==> src/rtl/pwm_duty_controller_pkg.sv <==
`timescale 1ns/1ps
// -----------------------------------------------------------------------------
// pwm_duty_controller_pkg
// Shared definitions for the two-channel PWM duty controller:
//   - acc_state_e : state encoding of the shared threshold accumulator FSM
//   - LEVEL_W     : width of a duty level (drives a 4-bit seven-segment decoder)
//   - calc_step   : cycles per duty step (PERIOD / LEVELS)
//   - calc_cnt_w  : width of the period counter and all duty registers
//   - level_last  : highest legal level, i.e. the wrap point
//   - level_inc   : level + 1 with wrap from LEVELS-1 back to 0
// -----------------------------------------------------------------------------
package pwm_duty_controller_pkg;

  typedef enum logic [1:0] {
    ST_IDLE  = 2'd0,
    ST_LOAD  = 2'd1,
    ST_ACCUM = 2'd2,
    ST_WRITE = 2'd3
  } acc_state_e;

  localparam int LEVEL_W = 4;

  function automatic int calc_step(input int period, input int levels);
    return period / levels;
  endfunction

  function automatic int calc_cnt_w(input int period);
    return (period > 1) ? $clog2(period) : 1;
  endfunction

  function automatic logic [LEVEL_W-1:0] level_last(input int levels);
    return LEVEL_W'(levels - 1);
  endfunction

  // Anything at or beyond the last level wraps, so a corrupted level
  // recovers to 0 on the next press instead of running off the end.
  function automatic logic [LEVEL_W-1:0] level_inc(input logic [LEVEL_W-1:0] level,
                                                   input int levels);
    logic [LEVEL_W-1:0] result;
    if (level >= level_last(levels)) begin
      result = '0;
    end else begin
      result = level + LEVEL_W'(1);
    end
    return result;
  endfunction

endpackage

==> src/rtl/pwm_duty_controller_button_conditioner.sv <==
`timescale 1ns/1ps
// -----------------------------------------------------------------------------
// button_conditioner
// Turns one raw, asynchronous push button into a one-cycle press pulse.
//   clk_i    : system clock
//   rst_i    : asynchronous active-high reset
//   btn_i    : raw button level, asynchronous to clk_i
//   press_o  : one-cycle pulse on each accepted rising edge
// Path: 2-FF synchroniser -> debounce counter -> rising-edge detect.
// The debounced state flips only after DEBOUNCE consecutive cycles in which
// the synchronised input differs from it; any agreeing cycle restarts the count.
// -----------------------------------------------------------------------------
module button_conditioner #(
  parameter int DEBOUNCE = 250_000
) (
  input  logic clk_i,
  input  logic rst_i,
  input  logic btn_i,
  output logic press_o
);

  localparam int DB_W = (DEBOUNCE > 1) ? $clog2(DEBOUNCE) : 1;
  localparam logic [DB_W-1:0] DB_LAST = DB_W'(DEBOUNCE - 1);

  logic            sync1_q;
  logic            sync2_q;
  logic            stable_q;
  logic            stable_d;
  logic            stable_prev_q;
  logic [DB_W-1:0] db_cnt_q;
  logic [DB_W-1:0] db_cnt_d;

  // Synchroniser, debounce state and edge-detect history.
  always_ff @(posedge clk_i or posedge rst_i) begin
    if (rst_i) begin
      sync1_q       <= 1'b0;
      sync2_q       <= 1'b0;
      stable_q      <= 1'b0;
      stable_prev_q <= 1'b0;
      db_cnt_q      <= '0;
    end else begin
      sync1_q       <= btn_i;
      sync2_q       <= sync1_q;
      stable_q      <= stable_d;
      stable_prev_q <= stable_q;
      db_cnt_q      <= db_cnt_d;
    end
  end

  // Debounce: count the run of differing cycles, accept on the last one.
  always_comb begin
    stable_d = stable_q;
    db_cnt_d = db_cnt_q;
    if (sync2_q != stable_q) begin
      if (db_cnt_q == DB_LAST) begin
        stable_d = sync2_q;
        db_cnt_d = '0;
      end else begin
        db_cnt_d = db_cnt_q + DB_W'(1);
      end
    end else begin
      db_cnt_d = '0;
    end
  end

  assign press_o = stable_q & ~stable_prev_q;

endmodule

==> src/rtl/pwm_duty_controller.sv <==
`timescale 1ns/1ps
// -----------------------------------------------------------------------------
// pwm_duty_controller
// Two-channel PWM duty controller.
//   clk      : system clock
//   rst      : asynchronous active-high reset
//   btn[1:0] : raw push buttons, bit i advances channel i's level
//   pwm_out  : registered PWM outputs, high while cnt < active threshold
//   level0/1 : current 4-bit duty levels for the seven-segment decoders
//   busy     : high while the threshold accumulator is not idle
// Each press advances a channel's level 0..LEVELS-1 (wrapping) and marks the
// channel pending. A single shared accumulator, granted round-robin, turns
// the level into a threshold (level * STEP) by repeated addition and writes
// it to the channel's shadow register. Shadows move to the active registers
// only at a period wrap so a PWM period is never cut short.
// -----------------------------------------------------------------------------
module pwm_duty_controller
  import pwm_duty_controller_pkg::*;
#(
  parameter int PERIOD   = 2_000_000,
  parameter int LEVELS   = 10,
  parameter int DEBOUNCE = 250_000
) (
  input  logic               clk,
  input  logic               rst,
  input  logic [1:0]         btn,
  output logic [1:0]         pwm_out,
  output logic [LEVEL_W-1:0] level0,
  output logic [LEVEL_W-1:0] level1,
  output logic               busy
);

  localparam int STEP  = calc_step(PERIOD, LEVELS);
  localparam int CNT_W = calc_cnt_w(PERIOD);
  localparam logic [CNT_W-1:0] STEP_C      = CNT_W'(STEP);
  localparam logic [CNT_W-1:0] PERIOD_LAST = CNT_W'(PERIOD - 1);

  logic [1:0]                    press_s;
  logic [1:0][LEVEL_W-1:0]       level_q;
  logic [1:0][LEVEL_W-1:0]       level_d;
  logic [1:0]                    pending_q;
  logic [1:0]                    pending_d;
  acc_state_e                    state_q;
  acc_state_e                    state_d;
  logic                          grant_q;
  logic                          grant_d;
  logic                          last_grant_q;
  logic                          last_grant_d;
  logic [CNT_W-1:0]              acc_q;
  logic [CNT_W-1:0]              acc_d;
  logic [LEVEL_W-1:0]            rem_q;
  logic [LEVEL_W-1:0]            rem_d;
  logic [1:0][CNT_W-1:0]         shadow_q;
  logic [1:0][CNT_W-1:0]         shadow_d;
  logic [1:0][CNT_W-1:0]         active_q;
  logic [CNT_W-1:0]              cnt_q;
  logic                          wrap_s;
  logic [1:0]                    pwm_q;

  genvar gi;
  generate
    for (gi = 0; gi < 2; gi++) begin : g_btn
      button_conditioner #(
        .DEBOUNCE (DEBOUNCE)
      ) u_cond (
        .clk_i   (clk),
        .rst_i   (rst),
        .btn_i   (btn[gi]),
        .press_o (press_s[gi])
      );
    end
  endgenerate

  // Level advance on each accepted press.
  always_comb begin
    level_d = level_q;
    for (int i = 0; i < 2; i++) begin
      if (press_s[i]) begin
        level_d[i] = level_inc(level_q[i], LEVELS);
      end else begin
        level_d[i] = level_q[i];
      end
    end
  end

  // Accumulator FSM: arbitration, repeated addition and shadow write.
  always_comb begin
    state_d      = state_q;
    grant_d      = grant_q;
    last_grant_d = last_grant_q;
    acc_d        = acc_q;
    rem_d        = rem_q;
    shadow_d     = shadow_q;
    pending_d    = pending_q;
    case (state_q)
      ST_IDLE: begin
        if (pending_q != 2'b00) begin
          // Both waiting: alternate away from the channel served last.
          if (pending_q == 2'b11) begin
            grant_d = ~last_grant_q;
          end else begin
            grant_d = pending_q[1];
          end
          state_d = ST_LOAD;
        end else begin
          state_d = ST_IDLE;
        end
      end
      ST_LOAD: begin
        acc_d              = '0;
        rem_d              = level_q[grant_q];
        pending_d[grant_q] = 1'b0;
        state_d            = ST_ACCUM;
      end
      ST_ACCUM: begin
        if (rem_q != '0) begin
          acc_d = acc_q + STEP_C;
          rem_d = rem_q - LEVEL_W'(1);
        end else begin
          state_d = ST_WRITE;
        end
      end
      ST_WRITE: begin
        shadow_d[grant_q] = acc_q;
        last_grant_d      = grant_q;
        state_d           = ST_IDLE;
      end
      default: begin
        state_d = ST_IDLE;
      end
    endcase
    // A press arriving while its channel is being loaded must not be lost.
    pending_d = pending_d | press_s;
  end

  // Levels, pending flags, FSM and accumulator registers.
  always_ff @(posedge clk or posedge rst) begin
    if (rst) begin
      level_q      <= '0;
      pending_q    <= 2'b00;
      state_q      <= ST_IDLE;
      grant_q      <= 1'b0;
      last_grant_q <= 1'b1;
      acc_q        <= '0;
      rem_q        <= '0;
      shadow_q     <= '0;
    end else begin
      level_q      <= level_d;
      pending_q    <= pending_d;
      state_q      <= state_d;
      grant_q      <= grant_d;
      last_grant_q <= last_grant_d;
      acc_q        <= acc_d;
      rem_q        <= rem_d;
      shadow_q     <= shadow_d;
    end
  end

  assign wrap_s = (cnt_q == PERIOD_LAST);

  // Period counter, shadow-to-active transfer at wrap, PWM compare.
  always_ff @(posedge clk or posedge rst) begin
    if (rst) begin
      cnt_q    <= '0;
      active_q <= '0;
      pwm_q    <= 2'b00;
    end else begin
      if (wrap_s) begin
        cnt_q    <= '0;
        active_q <= shadow_q;
      end else begin
        cnt_q    <= cnt_q + CNT_W'(1);
      end
      pwm_q[0] <= (cnt_q < active_q[0]);
      pwm_q[1] <= (cnt_q < active_q[1]);
    end
  end

  assign pwm_out = pwm_q;
  assign level0  = level_q[0];
  assign level1  = level_q[1];
  assign busy    = (state_q != ST_IDLE);

endmodule

==> config.mk <==
export PLATFORM = asap7
export DESIGN_NAME = pwm_duty_controller
export DESIGN_NICKNAME = d
export VERILOG_FILES = /design/src/rtl/pwm_duty_controller_pkg.sv /design/src/rtl/pwm_duty_controller_button_conditioner.sv /design/src/rtl/pwm_duty_controller.sv
export SDC_FILE = /design/constraint.sdc
export NUM_CORES = 1
export LEC_CHECK = 0
export BUFFER_PORTS_ARGS = -buffer_cell BUFx4_ASAP7_75t_R
export CORE_AREA = 1 1 14.7 14.9
export CORNER = TC
export DETAILED_ROUTE_END_ITERATION = 8
export DIE_AREA = 0 0 15.7 15.9
export HOLD_SLACK_MARGIN = 6.0
export PLACE_DENSITY_LB_ADDON = 0.08
export SLEW_MARGIN = 5
export SYNTH_ARGS = -nofsm -noshare
export SYNTH_HDL_FRONTEND = slang
export SYNTH_SLANG_ARGS = --single-unit
export TNS_END_PERCENT = 50
==> constraint.sdc <==
# times in ps, capacitances in fF
create_clock -name clk -period 880 [get_ports clk]
set_input_delay 176 -clock clk [delete_from_list [all_inputs] [get_ports clk]]
set_output_delay 176 -clock clk [all_outputs]
set_load 1 [all_outputs]
==> metrics.yaml, run 1 <==
power:
  intPower_uw: 222
  p_sw_share_pct: 29.3
  powerDensity_mw_per_mm2: 2420
  vdd_drop_max_mv: 1.43
  seqPwrFrac_pct: 38.7
  combinationalPowerShare_pct: 3.9
  pwr-share-clk_pct: 57.4
  power.switching_uw: 92.0
  p_leak_uw: 0.0988
  finalPower_uw: 314
clock_tree:
  cts_tree: "built"
  cts_root_buf: "BUFx4"
  numCtsBuffers: 17
  cts.sinks: 160
  clkLatencyLatePin_ps: 86
  post-cts-setup-buffers: 0
  ctsHtreeMaxLevel: 4
  ctsResizeCount: 0
  holdBufCountCts: 0
  clock_path_buffers: 2
  path_clk_slew_ps: 16
critical_path:
  cp-end-kind: "output port"
  worst-path-stages: 2
  worst-path-buf-inv: 1
  worstPathArrival_ps: 253
  rr_startpoint: "cnt_q[0]"
  critPathTopFamily: "flip-flops"
  critPathLaunch: "state_q[1]"
  crit_required_ps: 704
  rrSetupSlack_ps: 474
  cpPeakStageDelay_ps: 91
  endpoint: "busy"
  slowest_stage: "DFFASRHQNx1"
  r2r-end: "active_q[32]"
  rr_worst_depth: 5
  path_class: "reg -> out"
  critPathLaunchType: "register"
  cp_cell_sequence: "NAND2x1 > BUFx4"
  crit_path_max_fanout: 10
placement:
  io_buffers: 14
  place_hpwl_mm: 1.30
  gp_congestion: 0.610
synthesis:
  syn_area_um2: 115
  ys_seq_area_share_pct: 52.6
  synth_top_area_cell: "DFFASRHQNx1"
  synthFlopType: "DFFASRHQNx1"
  synth-async-reset-ratio_pct: 100
  synth_top_area_share_pct: 52.6
  synthTopCellsByCount: "DFFASRHQNx1 (160), AND2x2 (73), INVx1 (65)"
  synth_area_per_cell_um2: 0.159
  yosys-top-cells-area: "DFFASRHQNx1 (53%), AOI21x1 (5.7%), AND2x2 (5.5%), NAND2x1 (4.1%), OR3x1 (3.0%)"
  synth_seq_cells: 160
  synth_cell_types: 35
  synth_most_common_cell: "DFFASRHQNx1"
  yosys_warnings: 1
  synth_cells: 727
final_layout:
  drive_above_1_share_pct: 23.1
  area.growth.synth_to_final_pct: 12.6
  fin_nets: 903
  fillers: 971
  insertedDiodeCount: 0
route:
  final_antenna_net_count: 0
  drc: 0
  vias_per_cell: 7.09
  routed_wl_mm: 1.83
  firstDrtPassIters: 4
  dr_total_vias: 7192
  wl_per_cell_um: 1.80
  drt-initial-drc-count: 210
flow_run:
  maxCapViolations: 0
floorplan:
  die_w_um: 15.7
  io_pins: 15
  row_count: 51
  design.core.area_um2: 188
  design.die.area_um2: 250
  initial_core_util_pct: 61.3
  fp.dieH_um: 15.9
sta:
  fin_crit_ps: 429
  grt_setup_unrepaired: "no"
  slew_headroom_pct: 15.2
  slew_viol_final: 0
  hold_slack_ps: 45.8
  setup_viol: 0
  fmax_mhz: 2330
  finalSetupTns_ps: 0
  fin_crit_sh_pct: 48.7
  worst_pin_slew_ps: 271
  hold_viol: 0
  fin_skew_ps: 8.69
grt:
  gr-total-overflow: 0
  grt_pass1_wl_mm: 3.07
  grt_max_degree: 85
  grt_pass1_vias: 6724
  grt_use_total_pct: 9.25
outcome:
  status: "finished clean"
min_path:
  worst_hold_path_type: "reg -> reg"
  holdCritStartpoint: "g_btn[0].u_cond.sync1_q"
[power by group through the flow]
stage / clock network, uW / logic [uW] / registers (uW)
after floorplan: 0 / 10.8 / 125
after global placement: 0 / 12.0 / 125
after detailed placement: 0 / 12.2 / 125
after CTS: 182 / 12.2 / 122
after global routing: 189 / 13.4 / 121
final: 180 / 12.4 / 122
[worst register-to-register path, stage by stage (launching register included)]
cell and delay (ps):
DFFASRHQNx1 78, OR5x2 68, OR3x1 40, OR4x1 119, AND2x2 63, AOI21x1 14
[registers in the layout, indices dropped and copies added (netlist names)]
name                        cells
acc_q                          15
active_q                       30
cnt_q                          21
g_btn.u_cond.db_cnt_q          36
g_btn.u_cond.stable_prev_q      2
g_btn.u_cond.stable_q           2
g_btn.u_cond.sync1_q            2
g_btn.u_cond.sync2_q            2
grant_q                         1
last_grant_q                    1
level0                          4
level1                          4
pending_q                       2
pwm_out                         2
rem_q                           4
shadow_q                       30
state_q                         2
[cell usage in the layout, fill, tap and decap left out, types with 2 or more instances in the layout]
| cell | Yosys | routed |
|---|---|---|
| XNOR2x2 | 11 | 11 |
| AND4x1 | 7 | 7 |
| TIEHIx1 | 1 | 160 |
| OR5x1 | 8 | 8 |
| OA211x2 | 14 | 14 |
| AO32x1 | 3 | 3 |
| XOR2x2 | 13 | 13 |
| OA21x2 | 20 | 20 |
| NOR2x1 | 11 | 11 |
| BUFx3 | 0 | 2 |
| DFFASRHQNx1 | 160 | 160 |
| AO22x1 | 6 | 6 |
| INVx3 | 0 | 4 |
| OR3x1 | 40 | 40 |
| AO21x1 | 26 | 26 |
| AOI21x1 | 56 | 56 |
| BUFx8 | 0 | 2 |
| OAI22x1 | 7 | 7 |
| NAND3x1 | 2 | 2 |
| AND5x1 | 4 | 4 |
| OA222x2 | 2 | 2 |
| INVx4 | 0 | 4 |
| BUFx4 | 0 | 15 |
| AOI22x1 | 9 | 9 |
| OR2x4 | 2 | 2 |
| BUFx2 | 18 | 4 |
| INVx1 | 65 | 64 |
| BUFx10 | 0 | 17 |
| OAI21x1 | 30 | 30 |
| NAND2x1 | 54 | 54 |
| AO222x2 | 4 | 4 |
| AND3x1 | 38 | 38 |
| OR2x2 | 19 | 19 |
| OR4x1 | 15 | 15 |
| AND2x2 | 73 | 73 |
[cell type report]
type	count	area [um2]	share of cell area (%)
inverter	65	2.89	2.22
multi-input combinational	479	49.9	38.4
clock buffer	24	4.21	3.24
clock inverter	8	0.656	0.505
tie	160	7.00	5.39
sequential	160	60.7	46.7
timing repair buffer	16	1.60	1.23
tap	102	2.97	2.29
[worst min path at each step]
stage / endpoint / slack [ps] / cells past startpoint
after detailed placement: g_btn[1].u_cond.sync2_q / 49 / 1
after global routing: g_btn[0].u_cond.sync2_q / 49 / 1
after floorplan: g_btn[0].u_cond.sync2_q / 47 / 1
after CTS: g_btn[0].u_cond.sync2_q / 46 / 1
final: g_btn[0].u_cond.sync2_q / 46 / 1
after global placement: g_btn[0].u_cond.sync2_q / 48 / 1
[logic make-up after synthesis]
group	count (synthesis)	synth area share [%]
and+or+nand+nor	274	21.6
AOI/OAI and AO/OA	179	18.1
DFF	160	52.6
buffers and inverters	87	4.11
xor gates and xnor gates	25	3.49
adders and majority gates	1	0.114
other	1	0.0379
[layer usage]
| layer | GRT usage, % | wire length (um) | vias to the layer above |
|---|---|---|---|
| M6 | 0 | 0 | 0 |
| M4 | 2.30 | 105 | 35 |
| M7 | 0 | 0 | - |
| M2 | 20.2 | 676 | 4159 |
| M1 | - | - | 2691 |
| M5 | 2.07 | 31 | 0 |
| M3 | 20.5 | 1010 | 307 |
[through the flow]
| step | util (%) | std cells | area, um2 | worst slack (ps) |
|---|---|---|---|---|
| 3_3_place_gp | 66.5 | 982 | 125 | 485 |
| 4_1_cts | 69.0 | 1014 | 130 | 451 |
| 5_1_grt | 69.0 | 1014 | 130 | 442 |
| 3_5_place_dp | 66.5 | 982 | 125 | 477 |
| 6_report | 69.0 | 1014 | 130 | 451 |
| 2_1_floorplan | - | 886 | 122 | 95.7 |
Note: power is estimated with default switching activity, not from simulation.
==> run 2: changes to the inputs <==
clock period = 405 ps   (was 880 ps; I/O delays follow)
==> metrics.yaml, run 2 (same netlist as run 1, synthesis figures left out) <==
outcome:
  status: "finished clean"
sta:
  fin_crit_sh_pct: 87.4
  fin_crit_ps: 354
  slew_viol_final: 0
  fmax_mhz: 2830
  slew_headroom_pct: 50.9
  worst_pin_slew_ps: 157
  hold_slack_ps: 18.1
  hold_viol: 0
  setup_viol: 0
  grt_setup_unrepaired: "no"
  finalSetupTns_ps: 0
  fin_skew_ps: 5.60
grt:
  grt_pass1_vias: 6720
  grt_use_total_pct: 9.44
  gr-total-overflow: 0
  grt_max_degree: 61
  grt_pass1_wl_mm: 3.12
power:
  intPower_uw: 508
  powerDensity_mw_per_mm2: 5410
  p_sw_share_pct: 28.2
  power.switching_uw: 200
  seqPwrFrac_pct: 37.3
  pwr-share-clk_pct: 58.7
  combinationalPowerShare_pct: 4.0
  vdd_drop_max_mv: 2.75
  p_leak_uw: 0.101
final_layout:
  fin_util_pct: 69.5
  final_cells: 1017
  largest_reg_flops: 36
  final_cell_mix: "DFFASRHQNx1 (160), TIEHIx1 (160), AND2x2 (73)"
  insertedDiodeCount: 0
  drive_above_1_share_pct: 23.4
  reg_top3: "g_btn.u_cond.db_cnt_q x36, active_q x30, shadow_q x30"
  fin_nets: 908
  top_register: "g_btn.u_cond.db_cnt_q"
  final_area_um2: 131
  area.growth.synth_to_final_pct: 13.4
critical_path:
  r2r-end: "active_q[38]"
  path_class: "reg -> reg"
  crit_path_max_fanout: 30
  worstPathArrival_ps: 414
  rrSetupSlack_ps: 51
  critPathLaunchType: "register"
  crit_required_ps: 465
  cp-end-kind: "register"
  rr_startpoint: "cnt_q[0]"
  rr_worst_depth: 6
clock_tree:
  ctsHtreeMaxLevel: 4
  holdBufCountCts: 2
  numCtsBuffers: 17
  path_clk_slew_ps: 16
  clock_path_buffers: 2
  cts.sinks: 160
  cts_root_buf: "BUFx4"
  post-cts-setup-buffers: 0
  ctsResizeCount: 0
  clkLatencyLatePin_ps: 84
  cts_tree: "built"
route:
  final_antenna_net_count: 0
  routed_wl_mm: 1.81
  drc: 0
  drt-initial-drc-count: 196
  firstDrtPassIters: 4
  vias_per_cell: 7.01
  dr_total_vias: 7133
  wl_per_cell_um: 1.78
placement:
  io_buffers: 14
  place_hpwl_mm: 1.33
  gp_congestion: 0.568
  dp.cells: 985
  placed_area_um2: 126
floorplan:
  design.die.area_um2: 250
  die_w_um: 15.7
  fp.dieH_um: 15.9
  io_pins: 15
  initial_core_util_pct: 61.3
  row_count: 51
  design.core.area_um2: 188
min_path:
  worst_hold_path_type: "in -> async"
flow_run:
  maxCapViolations: 0
run 2: cell types whose count changed in the layout (fill, tap and decap cells not counted), sizes merged:
cell,previous run,this run
BUF,40,45
INV,73,71
run 2: cell type report:
class,count,area [um2]
Inverter,65,2.89
Fill cell,915,57.3
Clock buffer,24,4.64
Tie cell,160,7.00
Sequential cell,160,60.7
Tap cell,102,2.97
Timing Repair Buffer,21,2.25
Multi-Input combinational cell,479,49.9
Clock inverter,6,0.525
run 2: per-stage QoR:
step           worst slack, ps  total power, uW
6_report                  51.1              708
2_1_floorplan             18.7              294
5_1_grt                   43.5              728
4_1_cts                   56.7              713
3_5_place_dp              59.4              298
3_3_place_gp              64.7              298
run 2: worst max-delay path by stage:
stage | cells after the start | from | endpoint
after global placement | 6 | cnt_q[0] | active_q[40]
after floorplan | 1 | rst | last_grant_q
after detailed placement | 6 | cnt_q[0] | active_q[41]
after CTS | 6 | cnt_q[0] | active_q[38]
final | 6 | cnt_q[0] | active_q[38]
after global routing | 6 | cnt_q[0] | active_q[19]
run 2: critical path, cell delays in order (launching register included):
cell	delay [ps]
DFFASRHQNx1	77
OR5x2	68
OR3x1	39
OR4x1	57
BUFx6f	38
AND2x2	30
AOI21x1	12
run 2: power groups by stage:
stage               Sequential, uW  Clock [uW]  Combinational [uW]
detailed placement             271           0                27.5
global placement               271           0                27.2
CTS                            264         421                27.8
finish                         264         416                28.2
global route                   264         433                30.7
floorplan                      270           0                23.4
run 2: per-layer routing:
| layer | up-vias | global-route usage, % | part of all wire [%] | wire length, um |
|---|---|---|---|---|
| M3 | 304 | 20.2 | 55 | 993 |
| M7 | - | 0 | 0 | 0 |
| M2 | 4096 | 21.1 | 37 | 668 |
| M6 | 0 | 0 | 0 | 0 |
| M4 | 34 | 2.22 | 6.1 | 111 |
| M5 | 0 | 2.58 | 2.3 | 41 |
| M1 | 2699 | - | - | - |
==> run 3: changes to the inputs <==
ABC_AREA = 1   (was not set)
CORE_AREA = 1 1 13 17.9   (was 1 1 14.7 14.9)
DIE_AREA = 0 0 14 18.9   (was 0 0 15.7 15.9)
PLACE_DENSITY = 0.81   (was not set)
PLACE_DENSITY_LB_ADDON = not set   (was 0.08)
==> metrics.yaml, run 3 <==
outcome:
  status: "finished clean"
route:
  vias_per_cell: 6.43
  drt-initial-drc-count: 132
  m4_length_um: 106
  routed-wl-m3_mm: 1.11
  final_antenna_net_count: 0
  dr_total_vias: 7545
  drc: 0
  routed_wl_mm: 1.91
  firstDrtPassIters: 4
  wl_per_cell_um: 1.62
  wl_m2_um: 662
power:
  vdd_drop_max_mv: 2.57
  p_leak_uw: 0.104
  powerDensity_mw_per_mm2: 5010
clock_tree:
  clock_path_buffers: 2
  numCtsBuffers: 17
  cts.sinks: 160
  holdBufCountCts: 2
  ctsHtreeMaxLevel: 4
  post-cts-setup-buffers: 0
  clkLatencyLatePin_ps: 89
  cts_root_buf: "BUFx4"
  ctsResizeCount: 0
  path_clk_slew_ps: 17
  cts_tree: "built"
grt:
  gr-usage-m3_pct: 21.1
  gr-total-overflow: 0
  grt_use_total_pct: 9.26
  use_m2_pct: 19.4
  grt_max_degree: 73
  busiest_layer: "M3"
  grt_pass1_wl_mm: 3.23
  m4_usage_pct: 2.07
  grt_pass1_vias: 7156
synthesis:
  synth-async-reset-ratio_pct: 100
  synth_cells: 856
  syn_area_um2: 124
  synth_most_common_cell: "DFFASRHQNx1"
  synth_seq_cells: 160
  synthFlopType: "DFFASRHQNx1"
  yosys_warnings: 1
  yosys-top-cells-area: "DFFASRHQNx1 (49%), NOR2x1 (6.7%), NAND2x1 (6.0%), INVx1 (4.7%), AO21x1 (4.6%)"
  ys_seq_area_share_pct: 49.1
  synth_top_area_cell: "DFFASRHQNx1"
  synthTopCellsByCount: "DFFASRHQNx1 (160), INVx1 (134), NOR2x1 (94)"
  synth_area_per_cell_um2: 0.144
  synth_top_area_share_pct: 49.1
  synth_cell_types: 39
sta:
  fmax_mhz: 3110
  fin_crit_ps: 322
  worst_slack_ps: 83.3
  fin_crit_sh_pct: 79.4
  worst_pin_slew_ps: 142
  grt_setup_unrepaired: "no"
  fin_skew_ps: 9.74
  setup_viol: 0
  slew_headroom_pct: 55.5
  slew_viol_final: 0
  finalSetupTns_ps: 0
  hold_viol: 0
final_layout:
  drive_above_1_share_pct: 15.5
  area.growth.synth_to_final_pct: 13.1
  top_register: "g_btn.u_cond.db_cnt_q"
  final_area_um2: 140
  largest_reg_flops: 36
  reg_top3: "g_btn.u_cond.db_cnt_q x36, active_q x30, shadow_q x30"
  final_cell_mix: "DFFASRHQNx1 (160), TIEHIx1 (160), INVx1 (133)"
  fin_nets: 1041
  insertedDiodeCount: 0
  final_cells: 1174
placement:
  io_buffers: 14
  place_hpwl_mm: 1.41
  dp.cells: 1140
  placed_area_um2: 134
  gp_congestion: 0.555
  place_ws_ps: 91.1
critical_path:
  slowest_stage: "DFFASRHQNx1"
  critPathLaunchType: "register"
  cp-end-kind: "register"
  worstPathArrival_ps: 390
  crit_path_max_fanout: 28
  cp_cell_sequence: "INVx2 > NOR2x1 > AND3x1 > AND2x2 > NAND3x2 > AND2x2 > AND2x2"
  cpPeakStageDelay_ps: 78
  path_common_cell: "AND2x2"
  crit_required_ps: 474
  path_class: "reg -> reg"
min_path:
  worst_hold_path_type: "in -> reg"
floorplan:
  initial_core_util_pct: 61.8
  row_count: 62
  die_w_um: 14
  design.die.area_um2: 265
  design.core.area_um2: 200
  io_pins: 15
  fp.dieH_um: 18.9
flow_run:
  maxCapViolations: 0
-- run 3: area by class of cell --
cell class | instances | area, um2
inverter | 145 | 6.59
tap | 124 | 3.62
clock inverter | 10 | 0.919
sequential | 160 | 60.7
fill | 1031 | 60.1
clock buffer | 22 | 4.20
multi-input combinational | 532 | 54.6
tie | 160 | 7.00
timing repair buffer | 21 | 2.19
-- run 3: cell families (layout without fill, tap and decap cells) --
kind of cell             after synthesis  count (layout)  synth area share [%]
AO/OA/AOI/OAI                        195             195                  17.3
XOR/XNOR                              16              16                  2.08
adder cells (fa/ha/maj)                3               3                 0.319
buffers and inverters                163             198                  6.69
flip-flops                           160             160                  49.1
other                                  1             160                0.0354
AND/OR/NAND/NOR                      318             318                  24.5
-- run 3: final timing paths --
path / from / cells past startpoint / slack [ps] / to
max in group asynchronous: rst / 3 / 267 / g_btn[1].u_cond.db_cnt_q[6]
hold reg to reg: g_btn[0].u_cond.sync1_q / 1 / 47 / g_btn[0].u_cond.sync2_q
hold / removal: btn[1] / 2 / 19 / g_btn[1].u_cond.sync1_q
setup reg to reg: cnt_q[14] / 7 / 83 / cnt_q[18]
min in group asynchronous: rst / 2 / 20 / shadow_q[6]
setup / recovery: cnt_q[14] / 7 / 83 / cnt_q[18]
-- run 3: worst max-delay path, delay by kind of cell (launching register included) --
kind | cells | cell delay, ps
buf+inv | 1 | 28
flops | 1 | 78
simple gates | 6 | 192
-- run 3: per-layer routing --
metal  up-vias  part of all wire [%]
M1        2978                     -
M2        4263                    35
M3         280                    58
M4          24                   5.6
M5           0                   1.5
M6           0                     0
M7           -                     0
-- run 3: power by group --
group	internal (uW)	leakage [uW]	switching [uW]
clock network	225	0.00729	184
registers	261	0.0229	1.53
logic	4.22	0.0738	24.2
-- run 3: stage by stage --
step                      util (%)  hold slack, ps  total power, uW
after floorplan                  -            46.6              293
after global placement        67.3            46.7              297
after CTS                     69.9            17.3              704
final                         69.9            19.0              700
after detailed placement      67.3            47.0              297
after global routing          69.9            12.6              721
